## src/rtl/csr_unit_if.sv

```systemverilog
// CSR unit bus: execute-path read port, writeback commands, interrupt lines and vector outputs.
interface csr_unit_if;
  logic [11:0] read_address;
  logic [31:0] read_data;
  logic        csr_write;
  logic [11:0] csr_address;
  logic [31:0] csr_data;
  logic        traped;
  logic        mret;
  logic        retired;
  logic [31:0] ecp;
  logic [3:0]  ecause;
  logic        interupt;
  logic        external_interrupt;
  logic        timer_interrupt;
  logic        sip;
  logic        tip;
  logic        eip;
  logic [31:0] trap_vector;
  logic [31:0] mret_vector;

  modport master (
    output read_address, csr_write, csr_address, csr_data, traped, mret, retired,
           ecp, ecause, interupt, external_interrupt, timer_interrupt,
    input  read_data, sip, tip, eip, trap_vector, mret_vector
  );

  modport slave (
    input  read_address, csr_write, csr_address, csr_data, traped, mret, retired,
           ecp, ecause, interupt, external_interrupt, timer_interrupt,
    output read_data, sip, tip, eip, trap_vector, mret_vector
  );
endinterface

```

## src/rtl/csr_unit.sv

```systemverilog
// Machine-mode CSR file: zero-latency reads, writes/trap/mret applied on the next edge.
// Define CSR_COUNTERS_EN to add the 64-bit mcycle/minstret counters and their aliases.
module csr_unit (
  input  logic      clk,
  input  logic      reset,
  csr_unit_if.slave bus
);

  logic        mie_q, mie_d;
  logic        mpie_q, mpie_d;
  logic        msie_q, msie_d;
  logic        mtie_q, mtie_d;
  logic        meie_q, meie_d;
  logic        msip_q, msip_d;
  logic        mtip_q, mtip_d;
  logic        meip_q, meip_d;
  logic [29:0] mtvec_q, mtvec_d;
  logic [31:0] mscratch_q, mscratch_d;
  logic [29:0] mepc_q, mepc_d;
  logic        mcause_int_q, mcause_int_d;
  logic [3:0]  mcause_code_q, mcause_code_d;
`ifdef CSR_COUNTERS_EN
  logic [63:0] mcycle_q, mcycle_d;
  logic [63:0] minstret_q, minstret_d;
`endif

  logic unused_bits;
`ifdef CSR_COUNTERS_EN
  assign unused_bits = ^bus.ecp[1:0];
`else
  assign unused_bits = ^{bus.ecp[1:0], bus.retired};
`endif

  always_comb begin
    mie_d         = mie_q;
    mpie_d        = mpie_q;
    msie_d        = msie_q;
    mtie_d        = mtie_q;
    meie_d        = meie_q;
    msip_d        = msip_q;
    mtip_d        = bus.timer_interrupt;
    meip_d        = bus.external_interrupt;
    mtvec_d       = mtvec_q;
    mscratch_d    = mscratch_q;
    mepc_d        = mepc_q;
    mcause_int_d  = mcause_int_q;
    mcause_code_d = mcause_code_q;
`ifdef CSR_COUNTERS_EN
    mcycle_d      = mcycle_q + 64'd1;
    minstret_d    = minstret_q + {63'd0, bus.retired};
`endif
    // Trap beats mret beats a CSR write; a losing write is dropped entirely.
    if (bus.traped) begin
      mepc_d        = bus.ecp[31:2];
      mcause_int_d  = bus.interupt;
      mcause_code_d = bus.ecause;
      mpie_d        = mie_q;
      mie_d         = 1'b0;
    end else if (bus.mret) begin
      mie_d  = mpie_q;
      mpie_d = 1'b1;
    end else if (bus.csr_write) begin
      case (bus.csr_address)
        12'h300: begin
          mie_d  = bus.csr_data[3];
          mpie_d = bus.csr_data[7];
        end
        12'h304: begin
          msie_d = bus.csr_data[3];
          mtie_d = bus.csr_data[7];
          meie_d = bus.csr_data[11];
        end
        12'h305: mtvec_d    = bus.csr_data[31:2];
        12'h340: mscratch_d = bus.csr_data;
        12'h341: mepc_d     = bus.csr_data[31:2];
        12'h342: begin
          mcause_int_d  = bus.csr_data[31];
          mcause_code_d = bus.csr_data[3:0];
        end
        12'h344: msip_d = bus.csr_data[3];
`ifdef CSR_COUNTERS_EN
        12'hB00: mcycle_d   = {mcycle_q[63:32], bus.csr_data};
        12'hB80: mcycle_d   = {bus.csr_data, mcycle_q[31:0]};
        12'hB02: minstret_d = {minstret_q[63:32], bus.csr_data};
        12'hB82: minstret_d = {bus.csr_data, minstret_q[31:0]};
`endif
        default: ;
      endcase
    end
  end

  always_ff @(posedge clk) begin
    if (reset) begin
      mie_q         <= 1'b0;
      mpie_q        <= 1'b0;
      msie_q        <= 1'b0;
      mtie_q        <= 1'b0;
      meie_q        <= 1'b0;
      msip_q        <= 1'b0;
      mtip_q        <= 1'b0;
      meip_q        <= 1'b0;
      mtvec_q       <= 30'd0;
      mscratch_q    <= 32'd0;
      mepc_q        <= 30'd0;
      mcause_int_q  <= 1'b0;
      mcause_code_q <= 4'd0;
`ifdef CSR_COUNTERS_EN
      mcycle_q      <= 64'd0;
      minstret_q    <= 64'd0;
`endif
    end else begin
      mie_q         <= mie_d;
      mpie_q        <= mpie_d;
      msie_q        <= msie_d;
      mtie_q        <= mtie_d;
      meie_q        <= meie_d;
      msip_q        <= msip_d;
      mtip_q        <= mtip_d;
      meip_q        <= meip_d;
      mtvec_q       <= mtvec_d;
      mscratch_q    <= mscratch_d;
      mepc_q        <= mepc_d;
      mcause_int_q  <= mcause_int_d;
      mcause_code_q <= mcause_code_d;
`ifdef CSR_COUNTERS_EN
      mcycle_q      <= mcycle_d;
      minstret_q    <= minstret_d;
`endif
    end
  end

  always_comb begin
    bus.read_data = 32'd0;
    case (bus.read_address)
      12'h300: bus.read_data = {19'd0, 2'b11, 3'd0, mpie_q, 3'd0, mie_q, 3'd0};
      12'h301: bus.read_data = 32'h4000_0100;
      12'h304: bus.read_data = {20'd0, meie_q, 3'd0, mtie_q, 3'd0, msie_q, 3'd0};
      12'h305: bus.read_data = {mtvec_q, 2'b00};
      12'h340: bus.read_data = mscratch_q;
      12'h341: bus.read_data = {mepc_q, 2'b00};
      12'h342: bus.read_data = {mcause_int_q, 27'd0, mcause_code_q};
      12'h344: bus.read_data = {20'd0, meip_q, 3'd0, mtip_q, 3'd0, msip_q, 3'd0};
`ifdef CSR_COUNTERS_EN
      12'hB00, 12'hC00: bus.read_data = mcycle_q[31:0];
      12'hB80, 12'hC80: bus.read_data = mcycle_q[63:32];
      12'hB02, 12'hC02: bus.read_data = minstret_q[31:0];
      12'hB82, 12'hC82: bus.read_data = minstret_q[63:32];
`endif
      default: bus.read_data = 32'd0;
    endcase
  end

  assign bus.sip         = mie_q & msie_q & msip_q;
  assign bus.tip         = mie_q & mtie_q & mtip_q;
  assign bus.eip         = mie_q & meie_q & meip_q;
  assign bus.trap_vector = {mtvec_q, 2'b00};
  assign bus.mret_vector = {mepc_q, 2'b00};

endmodule

```

## src/flat_wrapper.sv

```systemverilog
// flat-port wrapper written by rule: the top's interface ports become plain ports
module csr_unit_flat 
  (clk, reset, bus_read_address, bus_csr_write, bus_csr_address, bus_csr_data, bus_traped, bus_mret, bus_retired, bus_ecp, bus_ecause, bus_interupt, bus_external_interrupt, bus_timer_interrupt, bus_read_data, bus_sip, bus_tip, bus_eip, bus_trap_vector, bus_mret_vector);
  csr_unit_if bus_i ();
  input  logic clk;
  input  logic reset;
  input wire logic [$bits(bus_i.read_address)-1:0] bus_read_address;
  input wire logic [$bits(bus_i.csr_write)-1:0] bus_csr_write;
  input wire logic [$bits(bus_i.csr_address)-1:0] bus_csr_address;
  input wire logic [$bits(bus_i.csr_data)-1:0] bus_csr_data;
  input wire logic [$bits(bus_i.traped)-1:0] bus_traped;
  input wire logic [$bits(bus_i.mret)-1:0] bus_mret;
  input wire logic [$bits(bus_i.retired)-1:0] bus_retired;
  input wire logic [$bits(bus_i.ecp)-1:0] bus_ecp;
  input wire logic [$bits(bus_i.ecause)-1:0] bus_ecause;
  input wire logic [$bits(bus_i.interupt)-1:0] bus_interupt;
  input wire logic [$bits(bus_i.external_interrupt)-1:0] bus_external_interrupt;
  input wire logic [$bits(bus_i.timer_interrupt)-1:0] bus_timer_interrupt;
  output wire logic [$bits(bus_i.read_data)-1:0] bus_read_data;
  output wire logic [$bits(bus_i.sip)-1:0] bus_sip;
  output wire logic [$bits(bus_i.tip)-1:0] bus_tip;
  output wire logic [$bits(bus_i.eip)-1:0] bus_eip;
  output wire logic [$bits(bus_i.trap_vector)-1:0] bus_trap_vector;
  output wire logic [$bits(bus_i.mret_vector)-1:0] bus_mret_vector;
  assign bus_i.read_address = bus_read_address;
  assign bus_i.csr_write = bus_csr_write;
  assign bus_i.csr_address = bus_csr_address;
  assign bus_i.csr_data = bus_csr_data;
  assign bus_i.traped = bus_traped;
  assign bus_i.mret = bus_mret;
  assign bus_i.retired = bus_retired;
  assign bus_i.ecp = bus_ecp;
  assign bus_i.ecause = bus_ecause;
  assign bus_i.interupt = bus_interupt;
  assign bus_i.external_interrupt = bus_external_interrupt;
  assign bus_i.timer_interrupt = bus_timer_interrupt;
  assign bus_read_data = bus_i.read_data;
  assign bus_sip = bus_i.sip;
  assign bus_tip = bus_i.tip;
  assign bus_eip = bus_i.eip;
  assign bus_trap_vector = bus_i.trap_vector;
  assign bus_mret_vector = bus_i.mret_vector;
  csr_unit u_core (.clk(clk), .reset(reset), .bus(bus_i));
endmodule
```

## config.mk

```make
export PLATFORM = asap7
export DESIGN_NAME = csr_unit_flat
export DESIGN_NICKNAME = d
export VERILOG_FILES = /design/src/rtl/csr_unit_if.sv /design/src/rtl/csr_unit.sv /design/src/flat_wrapper.sv
export SDC_FILE = /design/constraint.sdc
export NUM_CORES = 1
export LEC_CHECK = 0
export CAP_MARGIN = 20
export CORE_MARGIN = 2
export CORE_UTILIZATION = 35
export CORNER = BC
export DETAILED_ROUTE_END_ITERATION = 12
export DONT_BUFFER_PORTS = 1
export PLACE_DENSITY = 0.51
export REMOVE_ABC_BUFFERS = 1
export SYNTH_ARGS = -nofsm -noshare
export SYNTH_HDL_FRONTEND = slang
export SYNTH_SLANG_ARGS = --single-unit
```

## constraint.sdc

```tcl
# times in ps, capacitances in fF
create_clock -name clk -period 384 [get_ports clk]
set_input_delay 96 -clock clk [delete_from_list [all_inputs] [get_ports clk]]
set_output_delay 96 -clock clk [all_outputs]
set_load 1 [all_outputs]
```

* Yosys cells after proc, flatten, opt, wreduce, memory -nomap -nowiden
Index checks and enable logic that the tools add are counted.
** Word-level totals
- Flip-flop bits (word level) :: 105
- Logic and storage cells :: 73
** Operators by class
- Reduce and logical (&&, ||, !) cells :: 16
- Equal/unequal tests :: 16
- Bitwise gates (word level) :: 8
- Mux-type cells :: 20
** Operators by type and width (count)
- 32-bit case mux with 8 select lines :: 1
- 12-bit by 10-bit == test with 1-bit output (second input constant) :: 15
- 30-bit two-way mux :: 4
- 4-bit two-way mux :: 4
- 4-bit AND reduction :: 4
- 1-bit two-way mux :: 11
- 2-bit nonzero test :: 5
- 1-bit bitwise AND :: 6
- 3-bit AND reduction :: 2
- 3-bit nonzero test :: 2
- 2-bit AND reduction :: 2
- 2-bit != test (second input constant) :: 1
- 1-bit NOT :: 2
- 2-bit OR reduction :: 1

* Longest topological paths before layout
Gate-level depths: netlist (run 1).
- Depth after elaboration :: 5
- Gate-level depth with buffers :: 8
- Depth with buffers taken out :: 5

* Least setup slack after synthesis (run 1)
Ideal clock, no wire load.
- Path kind :: input to output
- Start point :: input bus_read_address[6]
- End point :: output bus_read_data[10]
- Buffers on the path :: 3
- Setup slack :: 39.9 ps
- Data required time :: 288.0 ps
- Stages on the path :: 8
- Arrival :: 248.1 ps
- Cell sequence :: BUFx4f -> INVx1 -> NOR2x1 -> AND2x2 -> AND4x1 -> BUFx2 -> BUFx3 -> AO222x2
** Between the ends
- Word-level cells in the longest chain between the ends :: 2
** Ends and longest elaborated chain
- start: declaration :: RTL line flat_wrapper.sv:7 : input wire logic [$bits(bus_i.read_address)-1:0] bus_read_address;
- 12-bit by 10-bit == test with 1-bit output :: RTL line csr_unit.sv:134 : case (bus.read_address)
- 32-bit case mux with 8 select lines * :: RTL line csr_unit.sv:134
- end: declaration :: RTL line flat_wrapper.sv:19 : output wire logic [$bits(bus_i.read_data)-1:0] bus_read_data;
Every way passes the cells marked *; elsewhere a longest branch is shown, timed or not.

* Worst setup path after layout (run 1)
- Start point :: input bus_read_address[7]
- End point :: output bus_read_data[22]
The elaborated chain is that of the path after synthesis.

==> flow_summary_export.csv, run 1 <==
group,metric,value,unit
detailed_routing,drtAntennaViolNets,0,
job,max_cap_viol_count,0,
critical_path,worst-r2r-setup-slack,271,ps
global_route,grt_pass1_vias,5378,
critical_path,cp_num_buf_inv,1,
place,gp_congestion,0.575,
critical_path,worstReg2RegStart,"u_core.mie_q",
critical_path,crit_fanout,17,
critical_path,cp_top_family,"simple AND/OR/NAND/NOR gates",
critical_path,crit_chain,"OR3x1 -> NOR2x1 -> AND2x2 -> AND4x1 -> BUFx3 -> AO222x2",
sta,holdWs,36.8,ps
layout,drive_above_1_share,0.264,
critical_path,path_class,"in -> out",
global_route,m3_usage,0.128,
clocking,cts-resized-gates,0,
critical_path,cp_slowest_stage_delay,29,ps
place,io_buffers,0,
clocking,htreeDepth,3,
place,hpwl,1710,um
clocking,clk_path_buf_depth,2,
sta,max_freq,2.85,GHz
hold_path,min-delay-path-class,"reg -> reg",
critical_path,r2r_cells,3,
global_route,grt.m4_usage,0.0540,
sta,period_needed,351,ps
detailed_routing,viasPerCell,8.28,
die,die_w,19.0,um
synthesis,avgSynthCellArea,0.125,um^2
die,die_y,19.0,um
layout,layout.nets,707,
critical_path,crit_start,"bus_read_address[7]",
place,placed_cell_area,78.7,um^2
sta,worst_pin_slew,128,ps
pwr,power.leakage,47.2,nW
clocking,cts_setup_buffers,0,
global_route,top_usage_layer,"M2",
detailed_routing,first_pass_iters,4,
sta,setup_viol,0,
layout,fillerInstances,1098,
critical_path,crit_path_end_kind,"primary output",
die,core,222,um^2
sta,clock_skew,0.662,ps
clocking,holdBufCountCts,0,
synthesis,ys_seq_area_frac,0.388,
global_route,grt_usage,0.0743,
detailed_routing,drtIter0Drc,208,
pwr,irDropWorstVdd,1970,uV
die,io_pins,200,
global_route,grt_pass1_wl,3330,um
critical_path,crit_arrival,255,ps
synthesis,ys_types,30,
global_route,overflow,0,
critical_path,worst_ep_required_time,288,ps
critical_path,crit_path_start_kind,"primary input",
global_route,grt_max_degree,55,
critical_path,r2r-end,"u_core.mpie_q",
layout,design_area,80.6,um^2
detailed_routing,via_count,5973,
detailed_routing,wire_per_inst,3.24,um
clocking,clock-sinks,105,
synthesis,synth_area,79.0,um^2
sta,finalHoldViolations,0,
pwr,p_per_area,8840,nW/um^2
synthesis,synthCells,630,
die,die_area,362,um^2
die,fp-row-count,55,
sta,final_max_slew_viol_count,0,
sta,grt_setup_unrepaired,"no",
die,start_util,0.356,
hold_path,min_from,"u_core.mepc_q[10]",
clocking,clk_latency,51,ps
run_status,outcome,"finished clean",
detailed_routing,routed_wl,2340,um
clocking,numCtsBuffers,9,
critical_path,cp-endpoint,"bus_read_data[22]",
sta,period_share,0.915,
clocking,cts_tree,"built",
global_route,use_m2,0.156,
synthesis,ys.flop_type,"DFFHQNx1",
critical_path,worst-path-stages,6,
sta,maxSlewHeadroom,0.600,
synthesis,yosysWarnings,1,
detailed_routing,drc,0,
synthesis,ys_ff_latch,105,
clocking,path_clk_slew,25,ps
layout,syn2layout_area_growth,1.99,%
clocking,cts_root_buffer,"BUFx4",
layout,antenna_cells,0,
synthesis,synth-async-reset-ratio,0,
critical_path,slowest_stage,"OR3x1",
[final cells by class]
cell class,instances,area [um^2],share of cell area
clock inverters,7,0.962,0.0119
flip-flops and latches,105,30.6,0.380
repair buffers,11,1.31,0.0163
clock buffers,9,0.919,0.0114
tie cells,4,0.175,0.00217
multi-input cells,335,37.3,0.462
inverters,140,6.14,0.0762
well taps,110,3.21,0.0398
[synth_stat cells (4+ instances only)]
master,number,area share
BUFx6f,6,0.011
OR3x1,13,0.014
BUFx3,10,0.011
AO32x1,16,0.024
AND2x2,16,0.018
NOR2x1,18,0.020
INVx1,140,0.078
OR4x1,15,0.019
BUFx12f,4,0.013
BUFx2,27,0.025
AOI21x1,15,0.022
OA21x2,5,0.0065
AO21x1,13,0.014
AND4x1,7,0.0090
NAND2x1,68,0.075
OAI21x1,7,0.010
OA211x2,73,0.11
AO222x2,27,0.060
DFFHQNx1,105,0.39
OR2x2,6,0.0066
AO221x1,22,0.041
[worst reg2reg max path, stage delays in order, from the launching register on]
cell and delay (ps):
DFFHQNx1 53, AO22x1 26, AO21x1 18, AOI21x1 9
[report_power, final]
part | switching, W | total, W | internal [W]
registers | 0.00000569 | 0.000425 | 0.000419
logic | 0.0000300 | 0.0000501 | 0.0000200
clock network | 0.000164 | 0.000237 | 0.0000734
[kinds of logic (layout without fill, tap and decap cells)]
kind of cell / Yosys count / in the layout / share of synthesized area
buffers and inverters: 189 / 167 / 0.141
DFF: 105 / 105 / 0.388
AOI/OAI and AO/OA: 182 / 182 / 0.293
and+or+nand+nor: 153 / 153 / 0.178
other: 1 / 4 / 0.000554
[through the flow]
stage | utilization | TNS, ps | power, W | std cells | setup slack, ps
final | 0.363 | 0 | 0.000712 | 721 | 32.5
after global routing | 0.363 | 0 | 0.000729 | 721 | 26.9
after CTS | 0.363 | 0 | 0.000716 | 721 | 34.7
after detailed placement | 0.354 | 0 | 0.000491 | 705 | 35.8
after global placement | 0.354 | 0 | 0.000491 | 705 | 36.2
after floorplan | - | -116 | 0.000484 | 584 | -2.53
[state kept, by name, summed over array words and instances, names as in the netlist]
signal and count:
u_core.mtie_q 1, u_core.meie_q 1, u_core.mscratch_q 32, u_core.mtvec_q 30, u_core.mtip_q 1, u_core.msie_q 1, u_core.mcause_code_q 4, u_core.mcause_int_q 1
u_core.mpie_q 1, u_core.msip_q 1, u_core.meip_q 1, u_core.mie_q 1, u_core.mepc_q 30
[worst min-delay path by stage]
| stage | end | slack, ps | cells after the start |
|---|---|---|---|
| after global placement | u_core.mepc_q[17] | 36 | 1 |
| after floorplan | u_core.mepc_q[10] | 35 | 1 |
| after detailed placement | u_core.mepc_q[14] | 36 | 1 |
| after CTS | u_core.mepc_q[10] | 37 | 1 |
| final | u_core.mepc_q[10] | 37 | 1 |
| after global routing | u_core.mtip_q | 38 | 1 |
[layer usage]
metal / wire, um / vias up
M7: 0 / -
M1: - / 2145
M6: 0 / 0
M2: 856 / 3162
M5: 161 / 0
M3: 941 / 544
M4: 375 / 122
[placed cells by master (no fill, tap or decap), drive strengths merged, types with 18 or more instances in the layout]
cell	Yosys	routed
OA211	73	73
AO222	27	27
NOR2	18	18
BUF	49	20
INV	140	146
NAND2	68	68
AO221	22	22
DFFHQN	105	105
Power figures use the tool's default switching activity.
==> run 2, diff against run 1 <==
--- a/config.mk
+++ b/config.mk
@@ -11,7 +11,7 @@
 export CORNER = BC
 export DETAILED_ROUTE_END_ITERATION = 12
 export DONT_BUFFER_PORTS = 1
-export PLACE_DENSITY = 0.51
+export PLACE_DENSITY = 0.53
 export REMOVE_ABC_BUFFERS = 1
 export SYNTH_ARGS = -nofsm -noshare
 export SYNTH_HDL_FRONTEND = slang
==> constraint.sdc (replaced) <==
# times in ps, capacitances in fF
create_clock -name clk -period 320 [get_ports clk]
set_input_delay 80 -clock clk [delete_from_list [all_inputs] [get_ports clk]]
set_output_delay 80 -clock clk [all_outputs]
set_load 1 [all_outputs]
==> run 2 against run 1 <==
  * Cell count increased by 0.97%
  * Sequential power increased by 20%
  * Clock skew decreased by 0.50 ps
  * Via count about the same
  * Critical path depth unchanged
  * Combinational power increased by 22%
==> flow_summary_export.csv, run 2 (synthesized netlist as in run 1, its figures left out) <==
group,metric,value,unit
place,gp_congestion,0.573,
place,dp_cells,712,
detailed_routing,drc,0,
pwr,clock_power_share,0.375,
sta,clock_skew,0.167,ps
sta,max_freq,3.20,GHz
critical_path,crit_path_end_kind,"primary output",
clocking,clk_latency,50,ps
sta,finalHoldViolations,0,
sta,setup_viol,0,
hold_path,min-delay-path-class,"in -> reg",
layout,reg_top3,"u_core.mscratch_q x32, u_core.mepc_q x30, u_core.mtvec_q x30",
critical_path,slowest_stage,"AO222x2",
sta,final_max_slew_viol_count,0,
global_route,grt_pass1_vias,5487,
layout,final_cells,728,
clocking,numCtsBuffers,9,
layout,largest_reg_flops,32,
global_route,overflow,0,
place,dp_slack,13.9,ps
pwr,irDropWorstVdd,3320,uV
run_status,outcome,"finished clean",
die,die_w,19.0,um
clocking,htreeDepth,3,
sta,maxSlewHeadroom,0.719,
sta,worst_pin_slew,89.8,ps
pwr,swShare,0.244,
detailed_routing,drtIter0Drc,173,
layout,fillerInstances,1063,
layout,final_core_util,0.367,
detailed_routing,first_pass_iters,4,
clocking,cts_tree,"built",
global_route,grt_pass1_wl,3290,um
critical_path,cp_top_family,"simple AND/OR/NAND/NOR gates",
clocking,holdBufCountCts,0,
global_route,grt_usage,0.0732,
place,io_buffers,0,
die,die_y,19.0,um
place,hpwl,1740,um
pwr,power,0.000913,W
layout,final_common_cell,"INVx1",
pwr,combPwrFrac,0.067,
pwr,pwr-share-seq,0.558,
clocking,clock-sinks,105,
die,io_pins,200,
clocking,cts_setup_buffers,0,
detailed_routing,viasPerCell,8.20,
critical_path,crit_arrival,233,ps
pwr,p_int,0.000691,W
pwr,p_per_area,11200,nW/um^2
die,start_util,0.356,
clocking,cts-resized-gates,0,
sta,grt_setup_unrepaired,"no",
layout,layout.nets,714,
job,max_cap_viol_count,0,
layout,final_cell_mix,"INVx1 (139), DFFHQNx1 (105), OA211x2 (73), NAND2x1 (68), AO222x2 (27)",
sta,period_needed,313,ps
critical_path,crit_fanout,22,
layout,seq_area,30.6,um^2
detailed_routing,wire_per_inst,3.17,um
detailed_routing,drtAntennaViolNets,0,
critical_path,path_class,"in -> out",
die,fp-row-count,55,
sta,period_share,0.977,
pwr,power.leakage,48.2,nW
detailed_routing,routed_wl,2310,um
layout,antenna_cells,0,
clocking,path_clk_slew,23,ps
critical_path,cp_slowest_stage_delay,29,ps
layout,multi_input_area,37.3,um^2
layout,drive_above_1_share,0.272,
sta,fin_ws,7.46,ps
die,die_area,362,um^2
global_route,grt_max_degree,46,
clocking,cts_root_buffer,"BUFx4",
clocking,clk_path_buf_depth,2,
critical_path,crit_chain,"OR3x1 -> NOR2x1 -> AND2x2 -> AND4x1 -> BUFx6f -> AO222x2",
critical_path,worst_ep_required_time,240,ps
critical_path,cp_num_buf_inv,1,
critical_path,crit_path_start_kind,"primary input",
layout,syn2layout_area_growth,3.28,%
detailed_routing,via_count,5970,
pwr,power.switching,0.000223,W
layout,regMostFlops,"u_core.mscratch_q",
die,core,222,um^2
run 2: power groups by stage:
stage,clock network [W],registers [W],logic [W]
finish,0.000343,0.000509,0.0000612
global route,0.000359,0.000510,0.0000650
CTS,0.000347,0.000509,0.0000619
detailed placement,0,0.000529,0.0000617
global placement,0,0.000529,0.0000610
floorplan,0,0.000528,0.0000520
run 2: routing by layer:
| layer | global-route usage | wire length [um] |
|---|---|---|
| M2 | 0.149 | 817 |
| M3 | 0.130 | 940 |
| M4 | 0.0547 | 410 |
| M5 | 0.0292 | 141 |
| M6 | 0 | 0 |
| M7 | 0 | 0 |
run 2: stage by stage:
stage	hold slack, ps	instance area [um^2]	setup TNS (ps)
after global placement	36.0	79.2	0
after detailed placement	36.2	79.2	0
after global routing	22.2	81.6	0
after CTS	22.8	81.6	0
after floorplan	35.1	74.1	-3263
final	26.4	81.6	0
run 2: final cells by class:
| type | count | area share |
|---|---|---|
| timing repair buffer | 18 | 0.0222 |
| clock inverter | 3 | 0.00625 |
| inverter | 140 | 0.0752 |
| tap | 110 | 0.0393 |
| sequential | 105 | 0.375 |
| multi-input combinational | 335 | 0.456 |
| tie | 4 | 0.00214 |
| clock buffer | 13 | 0.0232 |
run 2: path summary, 6_finish.rpt:
check                           depth (start not counted)                 to                 from  slack [ps]
worst max register to register                          3       u_core.mie_q         u_core.mie_q         208
worst min-delay path                                    1      u_core.mpie_q                reset          26
worst max-delay path                                    6  bus_read_data[14]  bus_read_address[7]           7
worst min register to register                          1  u_core.mepc_q[13]    u_core.mepc_q[13]          37
==> run 3, diff against run 2 <==
--- a/config.mk
+++ b/config.mk
@@ -11,7 +11,6 @@
 export CORNER = BC
 export DETAILED_ROUTE_END_ITERATION = 12
 export DONT_BUFFER_PORTS = 1
-export PLACE_DENSITY = 0.53
 export REMOVE_ABC_BUFFERS = 1
 export SYNTH_ARGS = -nofsm -noshare
 export SYNTH_HDL_FRONTEND = slang
==> run 3 against run 2 <==
  * Core utilization decreased by 0.17 points
  * Via count rose by 1.4%
  * Global-route usage about the same
  * Die area unchanged
  * Power is 5.4% lower
  * Worst hold slack worse by 0.10 ps
  * Setup slack improved by 6.9 ps
  * Register-to-register slack improved by 2 ps
  * Sequential cell count stayed put
  * Sequential share of layout area grew 0.18 points
  * Largest cell class unchanged
  * Routed wire length fell by 0.22%
  * Critical path depth unchanged
==> flow_summary_export.csv, run 3 (synthesized netlist as in run 1, its figures left out) <==
group,metric,value,unit
sta,setup_viol,0,
pwr,p_per_area,10600,nW/um^2
place,io_buffers,0,
sta,clock_skew,0.256,ps
sta,finalHoldViolations,0,
job,max_cap_viol_count,0,
clocking,htreeDepth,3,
critical_path,worst_ep_required_time,240,ps
clocking,clock-sinks,105,
detailed_routing,topRoutingLayerUsed,"M5",
global_route,grt_pass1_wl,3280,um
die,die_y,19.0,um
pwr,power.leakage,47.7,nW
critical_path,crit_path_end_kind,"primary output",
sta,grt_setup_unrepaired,"no",
global_route,grt_usage,0.0734,
critical_path,crit_fanout,14,
hold_path,min_from,"bus_external_interrupt",
clocking,holdBufCountCts,0,
critical_path,cp_slowest_stage_delay,28,ps
critical_path,worstReg2RegStart,"u_core.mie_q",
layout,multi_input_area,37.3,um^2
sta,maxSlewHeadroom,0.651,
detailed_routing,routed_wl,2300,um
die,fp-row-count,55,
detailed_routing,drc,0,
critical_path,crit_chain,"OR3x1 -> NOR2x1 -> AND2x2 -> AND4x1 -> BUFx3 -> AO222x2",
layout,antenna_cells,0,
global_route,grt_pass1_vias,5387,
clocking,cts_tree,"built",
clocking,clk_latency,51,ps
critical_path,crit_path_start_kind,"primary input",
place,gp_congestion,0.576,
layout,final_cell_mix,"INVx1 (139), DFFHQNx1 (105), OA211x2 (73), NAND2x1 (68), AO222x2 (27)",
layout,fillerInstances,1064,
die,start_util,0.356,
run_status,outcome,"finished clean",
detailed_routing,first_pass_iters,4,
clocking,numCtsBuffers,9,
clocking,path_clk_slew,24,ps
clocking,clk_path_buf_depth,2,
detailed_routing,m2Wirelength,813,um
die,io_pins,200,
die,die_area,362,um^2
detailed_routing,drtIter0Drc,175,
layout,drive_above_1_share,0.268,
sta,fin_ws,14.4,ps
die,core,222,um^2
detailed_routing,via_count,6051,
global_route,overflow,0,
layout,reg_top3,"u_core.mscratch_q x32, u_core.mepc_q x30, u_core.mtvec_q x30",
sta,period_needed,306,ps
critical_path,cp_top_family,"simple AND/OR/NAND/NOR gates",
detailed_routing,wl_m3,942,um
place,dp_slack,16.9,ps
critical_path,crit_arrival,226,ps
pwr,irDropWorstVdd,2980,uV
critical_path,cp_num_buf_inv,1,
sta,max_freq,3.27,GHz
clocking,cts-resized-gates,0,
layout,layout.nets,711,
detailed_routing,m4_wirelength,383,um
layout,seq_area,30.6,um^2
clocking,cts_setup_buffers,0,
critical_path,path_class,"in -> out",
critical_path,crit_start,"bus_read_address[7]",
clocking,cts_root_buffer,"BUFx4",
detailed_routing,drtAntennaViolNets,0,
die,die_w,19.0,um
sta,period_share,0.955,
layout,largest_reg_flops,32,
detailed_routing,viasPerCell,8.35,
sta,worst_pin_slew,112,ps
layout,final_common_cell,"INVx1",
critical_path,slowest_stage,"AO222x2",
sta,final_max_slew_viol_count,0,
layout,syn2layout_area_growth,2.80,%
layout,regMostFlops,"u_core.mscratch_q",
sta,setup-tns-final,0,ps
global_route,grt_max_degree,76,
hold_path,min-delay-path-class,"in -> reg",
detailed_routing,wire_per_inst,3.18,um
place,hpwl,1730,um
[run 3: cell types whose count changed in the layout (fill, tap and decap cells not counted)]
cell          before  now
CKINVDCx5p33       1    2
BUFx3             14    9
INVx5              0    2
BUFx24             1    0
BUFx2              1    0
INVx8              0    2
INVx3              1    0
BUFx6f             4    6
BUFx12             2    0
[run 3: cell type report]
cell class | count | area share
tie | 4 | 0.00215
sequential | 105 | 0.377
clock buffer | 9 | 0.0113
multi-input combinational | 335 | 0.459
tap | 110 | 0.0395
inverter | 140 | 0.0756
timing repair buffer | 15 | 0.0205
clock inverter | 7 | 0.0154
[run 3: path summary, 6_finish.rpt]
check	end	slack, ps	cells past startpoint
min	u_core.meip_q	26	1
max	bus_read_data[20]	14	6
max reg2reg	u_core.mie_q	209	3
min reg2reg	u_core.mepc_q[11]	37	1
[run 3: where the power goes]
| part | internal [W] | switching [W] |
|---|---|---|
| sequential | 0.000503 | 0.00000670 |
| combinational | 0.0000245 | 0.0000363 |
| clock | 0.0000912 | 0.000203 |
| total | 0.000618 | 0.000246 |
[run 3: stage by stage]
| stage | cell area (um^2) | total power (W) | hold slack (ps) | util | cells |
|---|---|---|---|---|---|
| after floorplan | 74.1 | 0.000580 | 35.1 | - | 584 |
| after global placement | 79.1 | 0.000589 | 36.1 | 0.356 | 709 |
| after global routing | 81.2 | 0.000886 | 20.9 | 0.366 | 725 |
| final | 81.2 | 0.000864 | 26.3 | 0.366 | 725 |
| after CTS | 81.2 | 0.000869 | 22.1 | 0.366 | 725 |
| after detailed placement | 79.1 | 0.000590 | 36.2 | 0.356 | 709 |
[run 3: metal layers]
layer | vias to the layer above | global-route usage
M1 | 2153 | -
M6 | 0 | 0
M5 | 0 | 0.0328
M3 | 553 | 0.129
M2 | 3215 | 0.148
M7 | - | 0
M4 | 130 | 0.0548
